`src/rtl/soc_bus_pkg.sv`:
```
// Shared bus types for the SoC memory-side request path.
package soc_bus_pkg;

  typedef enum logic {
    MST_INSTR = 1'b0,
    MST_DATA  = 1'b1
  } bus_master_e;

  localparam int unsigned BUS_MAX_OUTSTANDING = 2;

endpackage

```
`src/rtl/bus_id_fifo.sv`:
```
// Small synchronous FIFO used for bus-side bookkeeping queues (e.g. response owner IDs).
module bus_id_fifo #(
  parameter int unsigned DEPTH = 2,
  parameter int unsigned WIDTH = 1
) (
  input  logic             clk_i,
  input  logic             reset_i,
  input  logic             push,
  input  logic [WIDTH-1:0] push_data,
  input  logic             pop,
  output logic [WIDTH-1:0] head,
  output logic             full,
  output logic             empty
);

  localparam int unsigned PTR_W = (DEPTH > 1) ? $clog2(DEPTH) : 1;
  localparam int unsigned CNT_W = $clog2(DEPTH + 1);

  logic [WIDTH-1:0] mem [DEPTH];
  logic [PTR_W-1:0] wr_ptr;
  logic [PTR_W-1:0] rd_ptr;
  logic [CNT_W-1:0] count;
  logic             do_push;
  logic             do_pop;

  function automatic logic [PTR_W-1:0] next_ptr(input logic [PTR_W-1:0] ptr);
    return (ptr == PTR_W'(DEPTH - 1)) ? '0 : ptr + 1'b1;
  endfunction

  assign empty   = (count == '0);
  assign full    = (count == CNT_W'(DEPTH));
  assign do_pop  = pop & ~empty;
  // A pop in the same cycle frees the slot, so a full FIFO may still accept.
  assign do_push = push & (~full | do_pop);
  assign head    = mem[rd_ptr];

  always_ff @(posedge clk_i or posedge reset_i) begin
    if (reset_i) begin
      wr_ptr <= '0;
      rd_ptr <= '0;
      count  <= '0;
    end else begin
      if (do_push) wr_ptr <= next_ptr(wr_ptr);
      if (do_pop)  rd_ptr <= next_ptr(rd_ptr);
      case ({do_push, do_pop})
        2'b10:   count <= count + CNT_W'(1);
        2'b01:   count <= count - CNT_W'(1);
        default: count <= count;
      endcase
    end
  end

  always_ff @(posedge clk_i) begin
    if (do_push) mem[wr_ptr] <= push_data;
  end

endmodule

```
`src/rtl/mem_bus_arbiter.sv`:
```
// Round-robin merge of instruction-fetch (m0) and load/store (m1) onto one memory port,
// with an in-order owner queue that routes each response back to its issuer.
module mem_bus_arbiter
  import soc_bus_pkg::*;
#(
  parameter int unsigned ADDR_WIDTH      = 32,
  parameter int unsigned DATA_WIDTH      = 32,
  parameter int unsigned BE_WIDTH        = 4,
  parameter int unsigned MAX_OUTSTANDING = BUS_MAX_OUTSTANDING
) (
  input  logic                  clk_i,
  input  logic                  reset_i,
  input  logic                  m0_req_i,
  input  logic [ADDR_WIDTH-1:0] m0_addr_i,
  input  logic                  m0_we_i,
  input  logic [BE_WIDTH-1:0]   m0_be_i,
  input  logic [DATA_WIDTH-1:0] m0_wdata_i,
  output logic                  m0_gnt_o,
  output logic                  m0_rvalid_o,
  output logic [DATA_WIDTH-1:0] m0_rdata_o,
  input  logic                  m1_req_i,
  input  logic [ADDR_WIDTH-1:0] m1_addr_i,
  input  logic                  m1_we_i,
  input  logic [BE_WIDTH-1:0]   m1_be_i,
  input  logic [DATA_WIDTH-1:0] m1_wdata_i,
  output logic                  m1_gnt_o,
  output logic                  m1_rvalid_o,
  output logic [DATA_WIDTH-1:0] m1_rdata_o,
  output logic                  s_req_o,
  output logic [ADDR_WIDTH-1:0] s_addr_o,
  output logic                  s_we_o,
  output logic [BE_WIDTH-1:0]   s_be_o,
  output logic [DATA_WIDTH-1:0] s_wdata_o,
  input  logic                  s_gnt_i,
  input  logic                  s_rvalid_i,
  input  logic [DATA_WIDTH-1:0] s_rdata_i,
  output logic                  resp_err_o
);

  // Handshake: a request transfers when req and gnt are both high in the same cycle;
  // a master holds req and its fields stable until gnt (or withdraws it), and every
  // transfer gets exactly one rvalid later, in issue order, with no back-pressure.

  bus_master_e last_grant;
  bus_master_e sel;
  bus_master_e head_id;
  logic        any_req;
  logic        q_full;
  logic        q_empty;
  logic [0:0]  q_head;
  logic        q_pop;
  logic        blocked;
  logic        accept;

  assign any_req = m0_req_i | m1_req_i;

  always_comb begin
    sel = MST_INSTR;
    if (m0_req_i && m1_req_i) begin
      sel = (last_grant == MST_INSTR) ? MST_DATA : MST_INSTR;
    end else if (m1_req_i) begin
      sel = MST_DATA;
    end
  end

  assign q_pop   = s_rvalid_i & ~q_empty & ~reset_i;
  assign blocked = q_full & ~q_pop;
  assign s_req_o = any_req & ~blocked & ~reset_i;
  assign accept  = s_req_o & s_gnt_i;

  assign m0_gnt_o = accept & (sel == MST_INSTR);
  assign m1_gnt_o = accept & (sel == MST_DATA);

  assign s_addr_o  = (sel == MST_DATA) ? m1_addr_i  : m0_addr_i;
  assign s_we_o    = (sel == MST_DATA) ? m1_we_i    : m0_we_i;
  assign s_be_o    = (sel == MST_DATA) ? m1_be_i    : m0_be_i;
  assign s_wdata_o = (sel == MST_DATA) ? m1_wdata_i : m0_wdata_i;

  bus_id_fifo #(
    .DEPTH (MAX_OUTSTANDING),
    .WIDTH (1)
  ) u_id_fifo (
    .clk_i     (clk_i),
    .reset_i   (reset_i),
    .push      (accept),
    .push_data (logic'(sel)),
    .pop       (q_pop),
    .head      (q_head),
    .full      (q_full),
    .empty     (q_empty)
  );

  assign head_id     = bus_master_e'(q_head);
  assign m0_rvalid_o = q_pop & (head_id == MST_INSTR);
  assign m1_rvalid_o = q_pop & (head_id == MST_DATA);
  assign m0_rdata_o  = s_rdata_i;
  assign m1_rdata_o  = s_rdata_i;

  // Master 0 wins the first conflict out of reset.
  always_ff @(posedge clk_i or posedge reset_i) begin
    if (reset_i) begin
      last_grant <= MST_DATA;
    end else if (accept) begin
      last_grant <= sel;
    end
  end

  always_ff @(posedge clk_i or posedge reset_i) begin
    if (reset_i) begin
      resp_err_o <= 1'b0;
    end else if (s_rvalid_i && q_empty) begin
      resp_err_o <= 1'b1;
    end
  end

endmodule

```
`config.mk`:
```
export PLATFORM = ihp-sg13g2
export DESIGN_NAME = mem_bus_arbiter
export DESIGN_NICKNAME = d
export VERILOG_FILES = /design/src/rtl/soc_bus_pkg.sv /design/src/rtl/bus_id_fifo.sv /design/src/rtl/mem_bus_arbiter.sv
export SDC_FILE = /design/constraint.sdc
export NUM_CORES = 1
export LEC_CHECK = 0
export BUFFER_PORTS_ARGS = -buffer_cell sg13g2_buf_2
export CORE_ASPECT_RATIO = 0.9
export CORE_MARGIN = 22
export CORE_UTILIZATION = 29
export CTS_CLUSTER_DIAMETER = 100
export DETAILED_ROUTE_END_ITERATION = 16
export PLACE_DENSITY = 0.88
export SLEW_MARGIN = 10
export SYNTH_ARGS = -nofsm -noshare
export SYNTH_HDL_FRONTEND = slang
export SYNTH_SLANG_ARGS = --single-unit
```
`constraint.sdc`:
```
create_clock -name clk_i -period 1.1 [get_ports clk_i]
set_input_delay 0.055 -clock clk_i [delete_from_list [all_inputs] [get_ports clk_i]]
set_output_delay 0.055 -clock clk_i [all_outputs]
set_load 0.02 [all_outputs]
```
* After elaboration in Yosys (flattened, before gate mapping)
Memory sizes are Yosys's and may differ from the RTL's.
Index checks and enable logic that the tools add are counted.
** Storage, ports and cells
- Flip-flop bits (word level) :: 6
- RAM bits :: 2
- Input bits :: 176
- Output and inout port bits :: 139
- Word-level logic and storage cells :: 50
- Memories :: 1
** Operators by class
- Add/subtract/negate cells :: 4
- Eq/ne operators :: 3
- Mux-type cells :: 12
- Bitwise operators :: 21
- Reduce and logical (&&, ||, !) cells :: 4
** Memories
- u_id_fifo.mem :: words 2, width 1, rd ports 1, clocked after memory_dff 0, wr ports 1, RTL line bus_id_fifo.sv:19 : logic [WIDTH-1:0] mem [DEPTH];
** Operators with widths (count)
- 32-bit two-way mux :: 2
- 1-bit AND :: 12
- 1-bit two-way mux :: 8
- 1-bit inverter :: 7
- 2-bit == test, second input constant :: 2
- 4-bit two-way mux :: 1
- 2-bit case mux with 2 select lines :: 1
- 1-bit adder, second input constant :: 2
- 2-bit by 1-bit adder with 2-bit output, second input constant :: 1
- 2-bit by 1-bit == test with 1-bit output, second input constant :: 1
- 1-bit logical AND :: 2
- 2-bit zero test :: 1
- 1-bit bitwise OR :: 2
- 2-bit nonzero test :: 1
- 2-bit by 1-bit subtractor with 2-bit output, second input constant :: 1

* Depth between registers and ports, before layout
Gate-level depths: netlist of run 1.
- Word-level depth :: 13
- Gate-level depth with buffers :: 5
- Gate-level depth less buffers :: 4

* Modules after synthesis
From an unflattened synthesis of run 1, not the netlist that was laid out.
** Unflattened totals
- Cells, all modules :: 191
- Area, all modules :: 2727.0 um^2
** By module, submodules not included
- mem_bus_arbiter :: times used 1, cells an instance 158, area each 2146.4 um^2, seq. area each 98.0 um^2
- bus_id_fifo :: times used 1, cells an instance 33, area each 580.6 um^2, seq. area each 293.9 um^2

* Worst setup path after synthesis of run 1
OpenSTA, ideal clock, no wires.
- Kind :: register to register
- Start :: register u_id_fifo.count[1]
- End :: register last_grant
- Setup time :: 0.122 ns
- Arrival time :: 0.765 ns
- Data required time :: 0.978 ns
- Path slack :: 0.212 ns
- Stages on the path, launching flop included :: 6
- Path buffers :: 1
- Clock period less this slack :: 0.888 ns
- Cell sequence :: dfrbpq_1 -> nor2b_2 -> a221oi_1 -> buf_4 -> and2_1 -> nor2_1
** Between the ends
- Word-level cells in the longest chain between the ends :: 10
- Elaborated cells between the ends (all ways) :: 11
- Classes of those cells :: 1 x eq/ne; 9 x bitwise; 1 x reduce/logical
** RTL lines
- start, declared :: RTL line bus_id_fifo.sv:22 : logic [CNT_W-1:0] count;
- start signal, assigned :: RTL line bus_id_fifo.sv:46 : 2'b10: count <= count + CNT_W'(1);
- start signal, assigned :: RTL line bus_id_fifo.sv:47 : 2'b01: count <= count - CNT_W'(1);
- start signal, assigned :: RTL line bus_id_fifo.sv:48 : default: count <= count;
- 2-bit zero test :: RTL line bus_id_fifo.sv:30 : assign empty = (count == '0);
- 1-bit inverter :: RTL line mem_bus_arbiter.sv:66 : assign q_pop = s_rvalid_i & ~q_empty & ~reset_i;
- 1-bit AND (2 in a row) :: RTL line mem_bus_arbiter.sv:66
- 1-bit inverter :: RTL line mem_bus_arbiter.sv:67 : assign blocked = q_full & ~q_pop;
- 1-bit AND (*) :: RTL line mem_bus_arbiter.sv:67
- 1-bit inverter (*) :: RTL line mem_bus_arbiter.sv:68 : assign s_req_o = any_req & ~blocked & ~reset_i;
- 1-bit AND (*) (2 in a row) :: RTL line mem_bus_arbiter.sv:68
- 1-bit AND (*) :: RTL line mem_bus_arbiter.sv:69 : assign accept = s_req_o & s_gnt_i;
- end signal, assigned :: RTL line mem_bus_arbiter.sv:104 : last_grant <= sel;
- end, declared :: RTL line mem_bus_arbiter.sv:44 : bus_master_e last_grant;
Mark *: on every way between the ends. The rest lies on a longest branch, timed or not.
A chain may end at the register's enable or synchronous reset.

* Worst setup path after layout of run 1
- Start :: register u_id_fifo.count[1]
- End :: output port m0_gnt_o
** Between the ends
- Word-level cells in the longest chain between the ends :: 11
- Elaborated cells between the ends (all ways) :: 12
- Classes of those cells :: 1 x eq/ne; 10 x bitwise; 1 x reduce/logical
** RTL lines
- 2-bit zero test :: RTL line bus_id_fifo.sv:30
- 1-bit inverter :: RTL line mem_bus_arbiter.sv:66
- 1-bit AND (2 in a row) :: RTL line mem_bus_arbiter.sv:66
- 1-bit inverter :: RTL line mem_bus_arbiter.sv:67
- 1-bit AND (*) :: RTL line mem_bus_arbiter.sv:67
- 1-bit inverter (*) :: RTL line mem_bus_arbiter.sv:68
- 1-bit AND (*) (2 in a row) :: RTL line mem_bus_arbiter.sv:68
- 1-bit AND (*) :: RTL line mem_bus_arbiter.sv:69
- 1-bit AND (*) :: RTL line mem_bus_arbiter.sv:71 : assign m0_gnt_o = accept & (sel == MST_INSTR);
- end, declared :: RTL line mem_bus_arbiter.sv:18 : output logic m0_gnt_o,
Marked as above.

==> flow_summary.ini, run 1 <==
[pwr]
cellPowerDensity_nw_per_um2 = 407
power.ir.vdd_worst_uv = 5210
cellLeakagePower_nw = 310

[routing]
routed-via-count = 1853
wl_mm = 12.4
dr.first_iter.drc_count = 54
routed_via_density = 5.09
drc_errors = 0
drtAntennaViolNets = 0
detail_route.wl_per_cell_um = 34.0
drt_pre_antenna_iters = 4

[floorplan]
design.portCount = 315
initial_utilization_pct = 30.3
vertical_die_dimension_um = 135
floorplan.die.width_um = 145
row_count = 23
core_area_um2 = 8760
tap-cell-count = 0
die_area_um2 = 19500

[clock_network]
tritoncts.num_buffers = 3
hold_buffer_count_at_cts = 0
cts_tree = built
clock_tree.root_cell = buf_4
cts_num_sinks = 8
number_of_buffers_on_the_longest_clock_path = 2
clkSlewWorstSetupHoldPaths_ns = 0.03
clock_latency_ns = 0.16
cts.htree.levels = 1

[logic_synthesis]
seq_area_frac_synth_pct = 14.7
number_of_instances_in_the_synthesized_netlist = 185
syn_area_um2 = 2660
synth.top_cell.area_share_pct = 49.8
synth.distinct_cells = 21
post-synth-top-area-cell = mux2_1
seq_cells_post_synth = 8
synth.area.top_cells = mux2_1, buf_1, dfrbpq_1
synth_warnings = 1
avgSynthCellArea_um2 = 14.4

[grt]
first_global_vias = 1945
globalRouteTotalUtil_pct = 7.85
grt_first_pass_wirelength_mm = 16.3
grt_overflow_total = 0
grt_antenna_before_repair = 0
grt_start_max_net_pins = 9

[worst_setup_path]
crit_buf_inv = 3
cp_slowest_cell = dfrbpq_1
cp-start-kind = register
worst-path-max-fanout = 6
worst_setup_path_end_kind = output port
crit_arrival_ns = 1.01
cell_family_contributing_the_most_delay_on_the_critical_path = buffers and inverters
cp_slowest_stage_delay_ns = 0.18
critPathRequiredTime_ns = 1.04
path_cells = nor2b_2 -> a221oi_1 -> buf_2 -> buf_8 -> nor2b_2 -> buf_8
timing.setup.critical_path_class = register to output port

[outcome]
outcome = finished, final reports clean

[sta]
fin_crit_ns = 1.07
final_hold_viol_count = 0
timing.final.setup_violations = 0
final_critical_path_setup_slack_ns = 0.0326
fin_crit_sh_pct = 97.0
fanout_violations = 0
setup_tns_ns = 0
fmaxAchievable_ghz = 0.937
unrepaired_setup_endpoints_after_global_routing = true
clock-skew-final_ns = 0.000374
worstMarginPinSlew_ns = 0.168
maxSlewHeadroom_pct = 93.3
slew_violations = 0

[placement]
final_wtd_congestion = 0.658
detailed_place_hpwl_mm = 11.3
dp_slack_ns = -0.296
io_buffers = 218

[cells_and_area]
num-nets-final = 542
most_common_cell_after_layout_fill_and_taps_aside = buf_2
synthToLayoutAreaGrowth_pct = 69.6
antenna-diode-count = 0
post_route_cells_drive_above_1_share_pct = 67.3
highest_count_cells_in_the_layout_ignoring_fill_and_taps = buf_2, mux2_1, buf_1, buf_4, dfrbpq_1

[worst_hold_path]
hold_path.class = input port to register

[job]
maxCapViolCount = 0
-- worst paths after layout --
check | end | slack [ns] | depth (start not counted) | start
hold reg to reg | resp_err_o | 0.29 | 1 | resp_err_o
min in group asynchronous | resp_err_o | 0.25 | 2 | reset_i
max in group asynchronous | last_grant | 0.83 | 2 | reset_i
hold / removal | resp_err_o | 0.09 | 2 | s_rvalid_i
setup reg to reg | u_id_fifo.mem[1] | 0.08 | 7 | u_id_fifo.count[1]
setup / recovery | m0_gnt_o | 0.03 | 6 | u_id_fifo.count[1]
-- flip-flops by register name, indices dropped and copies added, names as in the netlist --
name	count
u_id_fifo.count	2
u_id_fifo.wr_ptr	1
last_grant	1
u_id_fifo.mem	2
u_id_fifo.rd_ptr	1
resp_err_o	1
-- report_power, final --
part	internal, W	switching (W)	total, W
Combinational	0.000638	0.000475	0.00111
Sequential	0.000524	0.0000414	0.000565
Clock	0.0000994	0.0000586	0.000158
-- timing repair --
action                                 in CTS  in global routing
gates resized for setup                     9                 18
endpoints found under the hold margin       0                  0
pin swaps                                   1                  1
setup buffers                               3                 10
setup endpoints to repair                  51                 55
cloned                                      0                  0
-- through the flow --
stage | util, % | power [W] | hold slack, ns | std cells | area (um^2)
after floorplan | - | 0.00130 | 0.168 | 186 | 2670
after global placement | 47.6 | 0.00158 | 0.110 | 346 | 4170
after detailed placement | 47.8 | 0.00160 | 0.110 | 349 | 4190
after CTS | 49.0 | 0.00179 | 0.0898 | 354 | 4300
after global routing | 51.4 | 0.00192 | 0.0996 | 364 | 4510
final | 51.4 | 0.00184 | 0.0941 | 364 | 4510
-- cells by family after synthesis --
logic type | count (synthesis) | synth area share (%)
AND/OR/NAND/NOR | 16 | 5.80
buffers and inverters | 78 | 25.1
flip-flops | 8 | 14.7
other | 1 | 0.273
XOR/XNOR | 3 | 1.64
multiplexers | 73 | 49.8
AO/OA/AOI/OAI | 6 | 2.59
-- worst reg2reg max path, delay by kind of cell, from the launching register on --
kind | cells | stage delay [ns]
buf+inv | 3 | 0.29
flops | 1 | 0.18
compound gates | 1 | 0.17
simple gates | 2 | 0.14
mux | 1 | 0.13
-- final cells by class --
type | count | area, um^2
multi-input cells | 98 | 1600
repair buffers | 248 | 2430
flip-flops and latches | 8 | 392
tie cells | 2 | 14.5
inverters | 5 | 29.0
clock buffers | 3 | 43.5
fillers | 495 | 4250
-- metal layers --
layer / wire length, um / vias up / GRT usage, %
Metal4: 92 / 0 / 0.0244
Metal3: 5810 / 24 / 13.5
Metal1: - / 931 / -
Metal5: 0 / - / 0
Metal2: 6480 / 898 / 18.6
-- cell usage after synthesis, drive strengths merged --
master / count
nor2b: 2
a21o: 1
nand2b: 3
inv: 5
dfrbpq: 8
or2: 1
nor2: 4
nand2: 1
and2: 2
buf: 73
and4: 1
a221oi: 2
tiehi: 1
a21oi: 3
xor2: 3
mux2: 73
nor3: 2
Power figures use the tool's default switching activity.
==> run 2, diff against run 1 <==
--- a/config.mk
+++ b/config.mk
@@ -6,12 +6,14 @@
 export NUM_CORES = 1
 export LEC_CHECK = 0
 export BUFFER_PORTS_ARGS = -buffer_cell sg13g2_buf_2
+export CELL_PAD_IN_SITES_DETAIL_PLACEMENT = 0
+export CELL_PAD_IN_SITES_GLOBAL_PLACEMENT = 2
 export CORE_ASPECT_RATIO = 0.9
 export CORE_MARGIN = 22
-export CORE_UTILIZATION = 29
+export CORE_UTILIZATION = 12
 export CTS_CLUSTER_DIAMETER = 100
 export DETAILED_ROUTE_END_ITERATION = 16
-export PLACE_DENSITY = 0.88
+export PLACE_DENSITY = 0.86
 export SLEW_MARGIN = 10
 export SYNTH_ARGS = -nofsm -noshare
 export SYNTH_HDL_FRONTEND = slang
==> constraint.sdc (replaced) <==
create_clock -name clk_i -period 1.1 [get_ports clk_i]
set_input_delay 0.055 -clock clk_i [delete_from_list [all_inputs] [get_ports clk_i]]
set_output_delay 0.055 -clock clk_i [all_outputs]
set_load 0.005 [all_outputs]
==> flow_summary.ini, run 2 (same netlist as run 1, synthesis figures left out) <==
[routing]
detail_route.wl_per_cell_um = 35.1
metal2Wirelength_mm = 6.10
drt_pre_antenna_iters = 3
routed-wl-metal3_mm = 6.29
drtAntennaViolNets = 0
detailroute.wirelength.metal4_um = 10
drc_errors = 0
wl_mm = 12.4
routed_via_density = 4.85
dr.first_iter.drc_count = 55
routed-via-count = 1712

[floorplan]
floorplan.die.width_um = 201
core_area_um2 = 21900
row_count = 37
tap-cell-count = 0
vertical_die_dimension_um = 185
design.portCount = 315
initial_utilization_pct = 12.1
die_area_um2 = 37200

[worst_setup_path]
crit-reg2reg-launch = u_id_fifo.count[1]
startpoint_of_the_worst_setup_timing_path = u_id_fifo.count[1]
timing.setup.critical_path_class = register to output port
crit_arrival_ns = 0.99
critPathRequiredTime_ns = 1.04
worst-path-max-fanout = 6
cp-start-kind = register
worst_setup_path_end_kind = output port

[clock_network]
cts_tree = built
cts_num_sinks = 8
tritoncts.num_buffers = 3
hold_buffer_count_at_cts = 0
clkSlewWorstSetupHoldPaths_ns = 0.02
cts.htree.levels = 1
number_of_buffers_on_the_longest_clock_path = 2
clock_latency_ns = 0.12
clock_tree.root_cell = buf_8

[sta]
timing.final.setup_violations = 0
clock-skew-final_ns = 0.00155
final_hold_viol_count = 0
fin_crit_sh_pct = 95.2
maxSlewHeadroom_pct = 92.8
worstMarginPinSlew_ns = 0.181
final_critical_path_setup_slack_ns = 0.0528
fin_crit_ns = 1.05
fanout_violations = 0
final.hold.worst_slack_ns = 0.110
slew_violations = 0
fmaxAchievable_ghz = 0.955

[pwr]
power_frac_comb_pct = 51.4
sequential_power_share_pct = 32.6
totalPowerFinal_w = 0.00174
cellLeakagePower_nw = 1130
power.ir.vdd_worst_uv = 1730
switchingPower_w = 0.000439
share_clk_of_total_power_pct = 16.0
cellPowerDensity_nw_per_um2 = 406
sw_frac_of_total_pct = 25.2
p_int_w = 0.00130

[cells_and_area]
antenna-diode-count = 0
num-nets-final = 531
highest_count_cells_in_the_layout_ignoring_fill_and_taps = buf_2, mux2_1, dfrbpq_1, buf_4, buf_1
reg.largest.list = u_id_fifo.count x2, u_id_fifo.mem x2
synthToLayoutAreaGrowth_pct = 61.6
post-route-util_pct = 19.6
post_layout_nonfiller_instances = 353
post_route_cells_drive_above_1_share_pct = 67.1
most_common_cell_after_layout_fill_and_taps_aside = buf_2
fill_cells = 1586

[job]
maxCapViolCount = 0

[grt]
grt_start_max_net_pins = 9
grt_overflow_total = 0
first_global_vias = 1866
grt_first_pass_wirelength_mm = 16.1
grt_antenna_before_repair = 0
globalRouteTotalUtil_pct = 3.95

[outcome]
outcome = finished, final reports clean

[worst_hold_path]
holdCritStartpoint = s_rdata_i[13]
hold_path.class = input port to output port

[placement]
final_wtd_congestion = 0.620
post-place-cells = 347
detailed_place_hpwl_mm = 11.6
io_buffers = 218
dp_slack_ns = 0.0726
## run 2: what timing repair did
action | CTS | global route
setup buffers | 0 | 3
endpoints found under the setup margin | 37 | 66
resized for setup | 3 | 12
## run 2: cell type report
cell class                 instances  area, um^2  share of cell area [%]
timing repair buffer             237        2200                    51.1
multi-input combinational         98        1600                    37.2
sequential                         8         392                    9.12
clock buffer                       3        70.8                    1.65
inverter                           5        27.2                   0.633
tie                                2        14.5                   0.338
## run 2: final timing paths
path,cells past startpoint,slack (ns),to
max,5,0.05,m0_gnt_o
min,0,0.11,m0_rdata_o[13]
max reg2reg,6,0.07,u_id_fifo.mem[0]
min reg2reg,1,0.28,u_id_fifo.rd_ptr
max in group asynchronous,2,0.78,u_id_fifo.rd_ptr
min in group asynchronous,2,0.30,u_id_fifo.count[0]
## run 2: power by group through the flow
stage / clock, W / combinational [W] / sequential (W)
after global routing: 0.000296 / 0.000968 / 0.000575
final: 0.000279 / 0.000896 / 0.000568
after global placement: 0 / 0.000871 / 0.000568
after detailed placement: 0 / 0.000879 / 0.000571
after floorplan: 0 / 0.000518 / 0.000566
after CTS: 0.000286 / 0.000886 / 0.000569
## run 2: metrics by stage
stage	TNS (ns)	instance area, um^2
final	0	4300
after global placement	0	4130
after detailed placement	0	4130
after global routing	-0.0192	4300
after CTS	-0.124	4210
after floorplan	0	2670
## run 2: routing by layer
layer,track usage [%],up-vias,share of wire [%]
Metal5,0,-,0
Metal4,0.0363,0,0.081
Metal3,7.22,6,51
Metal2,8.69,797,49
Metal1,-,909,-
## run 2: critical path, cell delays in order (launching register included)
cell	delay (ns)
dfrbpq_1	0.20
nor2b_2	0.11
a221oi_1	0.19
buf_2	0.16
nor2b_1	0.11
buf_2	0.10
==> run 3, diff against run 2 <==
--- a/config.mk
+++ b/config.mk
@@ -6,7 +6,7 @@
 export NUM_CORES = 1
 export LEC_CHECK = 0
 export BUFFER_PORTS_ARGS = -buffer_cell sg13g2_buf_2
-export CELL_PAD_IN_SITES_DETAIL_PLACEMENT = 0
+export CELL_PAD_IN_SITES_DETAIL_PLACEMENT = 1
 export CELL_PAD_IN_SITES_GLOBAL_PLACEMENT = 2
 export CORE_ASPECT_RATIO = 0.9
 export CORE_MARGIN = 22
==> flow_summary.ini, run 3 (same netlist as run 1, synthesis figures left out) <==
[outcome]
outcome = finished, final reports clean

[placement]
final_wtd_congestion = 0.620
io_buffers = 218
detailed_place_hpwl_mm = 12.6
post-place-cells = 347

[routing]
drtAntennaViolNets = 0
detail_route.wl_per_cell_um = 38.5
drc_errors = 0
drt_pre_antenna_iters = 4
detailroute.wirelength.metal4_um = 34
dr.first_iter.drc_count = 54
metal2Wirelength_mm = 6.90
wl_mm = 13.6
routed_via_density = 4.95
routed-wl-metal3_mm = 6.63
routed-via-count = 1748

[cells_and_area]
post_route_cells_drive_above_1_share_pct = 67.1
antenna-diode-count = 0
highest_count_cells_in_the_layout_ignoring_fill_and_taps = buf_2, mux2_1, buf_4, dfrbpq_1, buf_1
post-route-util_pct = 19.6
synthToLayoutAreaGrowth_pct = 61.3
post_layout_nonfiller_instances = 353
most_common_cell_after_layout_fill_and_taps_aside = buf_2
num-nets-final = 531
reg.largest.list = u_id_fifo.count x2, u_id_fifo.mem x2
fill_cells = 1710

[floorplan]
vertical_die_dimension_um = 185
core_area_um2 = 21900
tap-cell-count = 0
floorplan.die.width_um = 201
design.portCount = 315
initial_utilization_pct = 12.1
row_count = 37
die_area_um2 = 37200

[worst_setup_path]
critical-path-top-cell-by-count = buf_2
path_depth = 5
startpoint_of_the_worst_setup_timing_path = u_id_fifo.count[1]
path_cells = nor2b_2 -> a221oi_1 -> buf_2 -> nor2b_1 -> buf_2
reg2reg_depth = 6
worst-path-max-fanout = 5
worst_setup_path_end_kind = output port
cp-start-kind = register
cell_family_contributing_the_most_delay_on_the_critical_path = buffers and inverters
crit_arrival_ns = 0.98
cp_slowest_stage_delay_ns = 0.21
regToRegSetupSlack_ns = 0.06
cp_slowest_cell = dfrbpq_1
timing.setup.critical_path_class = register to output port
crit_buf_inv = 2
critPathRequiredTime_ns = 1.04
crit-reg2reg-launch = u_id_fifo.count[1]
rr_endpoint = u_id_fifo.mem[0]

[grt]
globalRouteTotalUtil_pct = 4.39
grt_start_max_net_pins = 9
grt_overflow_total = 0
grt_first_pass_wirelength_mm = 17.6
grt_antenna_before_repair = 0
first_global_vias = 2002

[clock_network]
clkSlewWorstSetupHoldPaths_ns = 0.02
clock_latency_ns = 0.12
cts_num_sinks = 8
clock_tree.root_cell = buf_8
cts.htree.levels = 1
tritoncts.num_buffers = 3
number_of_buffers_on_the_longest_clock_path = 2
cts_tree = built

[pwr]
totalPowerFinal_w = 0.00175
cellLeakagePower_nw = 1090
power_frac_comb_pct = 51.6
sw_frac_of_total_pct = 25.8
p_int_w = 0.00130
switchingPower_w = 0.000453
sequential_power_share_pct = 32.4
share_clk_of_total_power_pct = 16.0
power.ir.vdd_worst_uv = 3340
cellPowerDensity_nw_per_um2 = 409

[worst_hold_path]
holdCritStartpoint = s_rdata_i[13]
hold_path.class = input port to output port
whs_path_depth = 0
hold_end = m0_rdata_o[13]

[sta]
fmaxAchievable_ghz = 0.966
clock-skew-final_ns = 0.00157
fin_crit_sh_pct = 94.1
maxSlewHeadroom_pct = 93.0
fanout_violations = 0
final_hold_viol_count = 0
unrepaired_setup_endpoints_after_global_routing = true
timing.final.setup_violations = 0
fin_crit_ns = 1.04
slew_violations = 0
worstMarginPinSlew_ns = 0.175

[job]
maxCapViolCount = 0
-- run 3: metrics by stage --
stage | hold WS (ns) | setup slack (ns) | setup TNS [ns] | cell area (um^2)
floorplan | 0.137 | 0.221 | 0 | 2670
global placement | 0.110 | 0.105 | 0 | 4130
detailed placement | 0.110 | 0.0501 | 0 | 4130
CTS | 0.110 | -0.0136 | -0.0668 | 4260
global route | 0.110 | 0.000371 | 0 | 4290
finish | 0.110 | 0.0649 | 0 | 4290
-- run 3: layout make-up --
cell class | count | area [um^2] | area share (%)
timing repair buffer | 237 | 2190 | 51.0
multi-input combinational | 98 | 1600 | 37.2
sequential | 8 | 392 | 9.14
clock buffer | 3 | 70.8 | 1.65
inverter | 5 | 27.2 | 0.635
tie | 2 | 14.5 | 0.339
-- run 3: how the worst max path moves through the flow --
stage / to / slack (ns)
after floorplan: u_id_fifo.count[1] / 0.22
after global placement: s_addr_o[16] / 0.11
after detailed placement: s_wdata_o[17] / 0.05
after CTS: s_wdata_o[10] / -0.01
after global routing: s_wdata_o[10] / 0.0004
final: m0_gnt_o / 0.06
-- run 3: repair_timing --
action | CTS | global route
hold buffers | 0 | 0
cloned | 0 | 0
resized for setup | 13 | 1
pin swaps | 0 | 1
setup buffers | 0 | 3
endpoints found under the setup margin | 64 | 66
-- run 3: power groups by stage --
stage	logic, W	clock network (W)	registers, W
finish	0.000905	0.000280	0.000567
CTS	0.000918	0.000289	0.000570
global placement	0.000871	0	0.000568
floorplan	0.000518	0	0.000566
global route	0.000978	0.000296	0.000576
detailed placement	0.000893	0	0.000573
-- run 3: routing by layer --
| layer | track usage (%) | vias to the layer above | share of wire (%) |
|---|---|---|---|
| Metal4 | 0.0363 | 2 | 0.25 |
| Metal2 | 10.0 | 825 | 51 |
| Metal5 | 0 | - | 0.059 |
| Metal1 | - | 911 | - |
| Metal3 | 7.74 | 10 | 49 |
-- run 3: worst reg2reg max path: stages, from the launching register on --
cell	delay (ns)
dfrbpq_1	0.21
nor2b_2	0.11
a221oi_1	0.17
buf_2	0.15
buf_1	0.10
nand2b_2	0.05
mux2_1	0.13
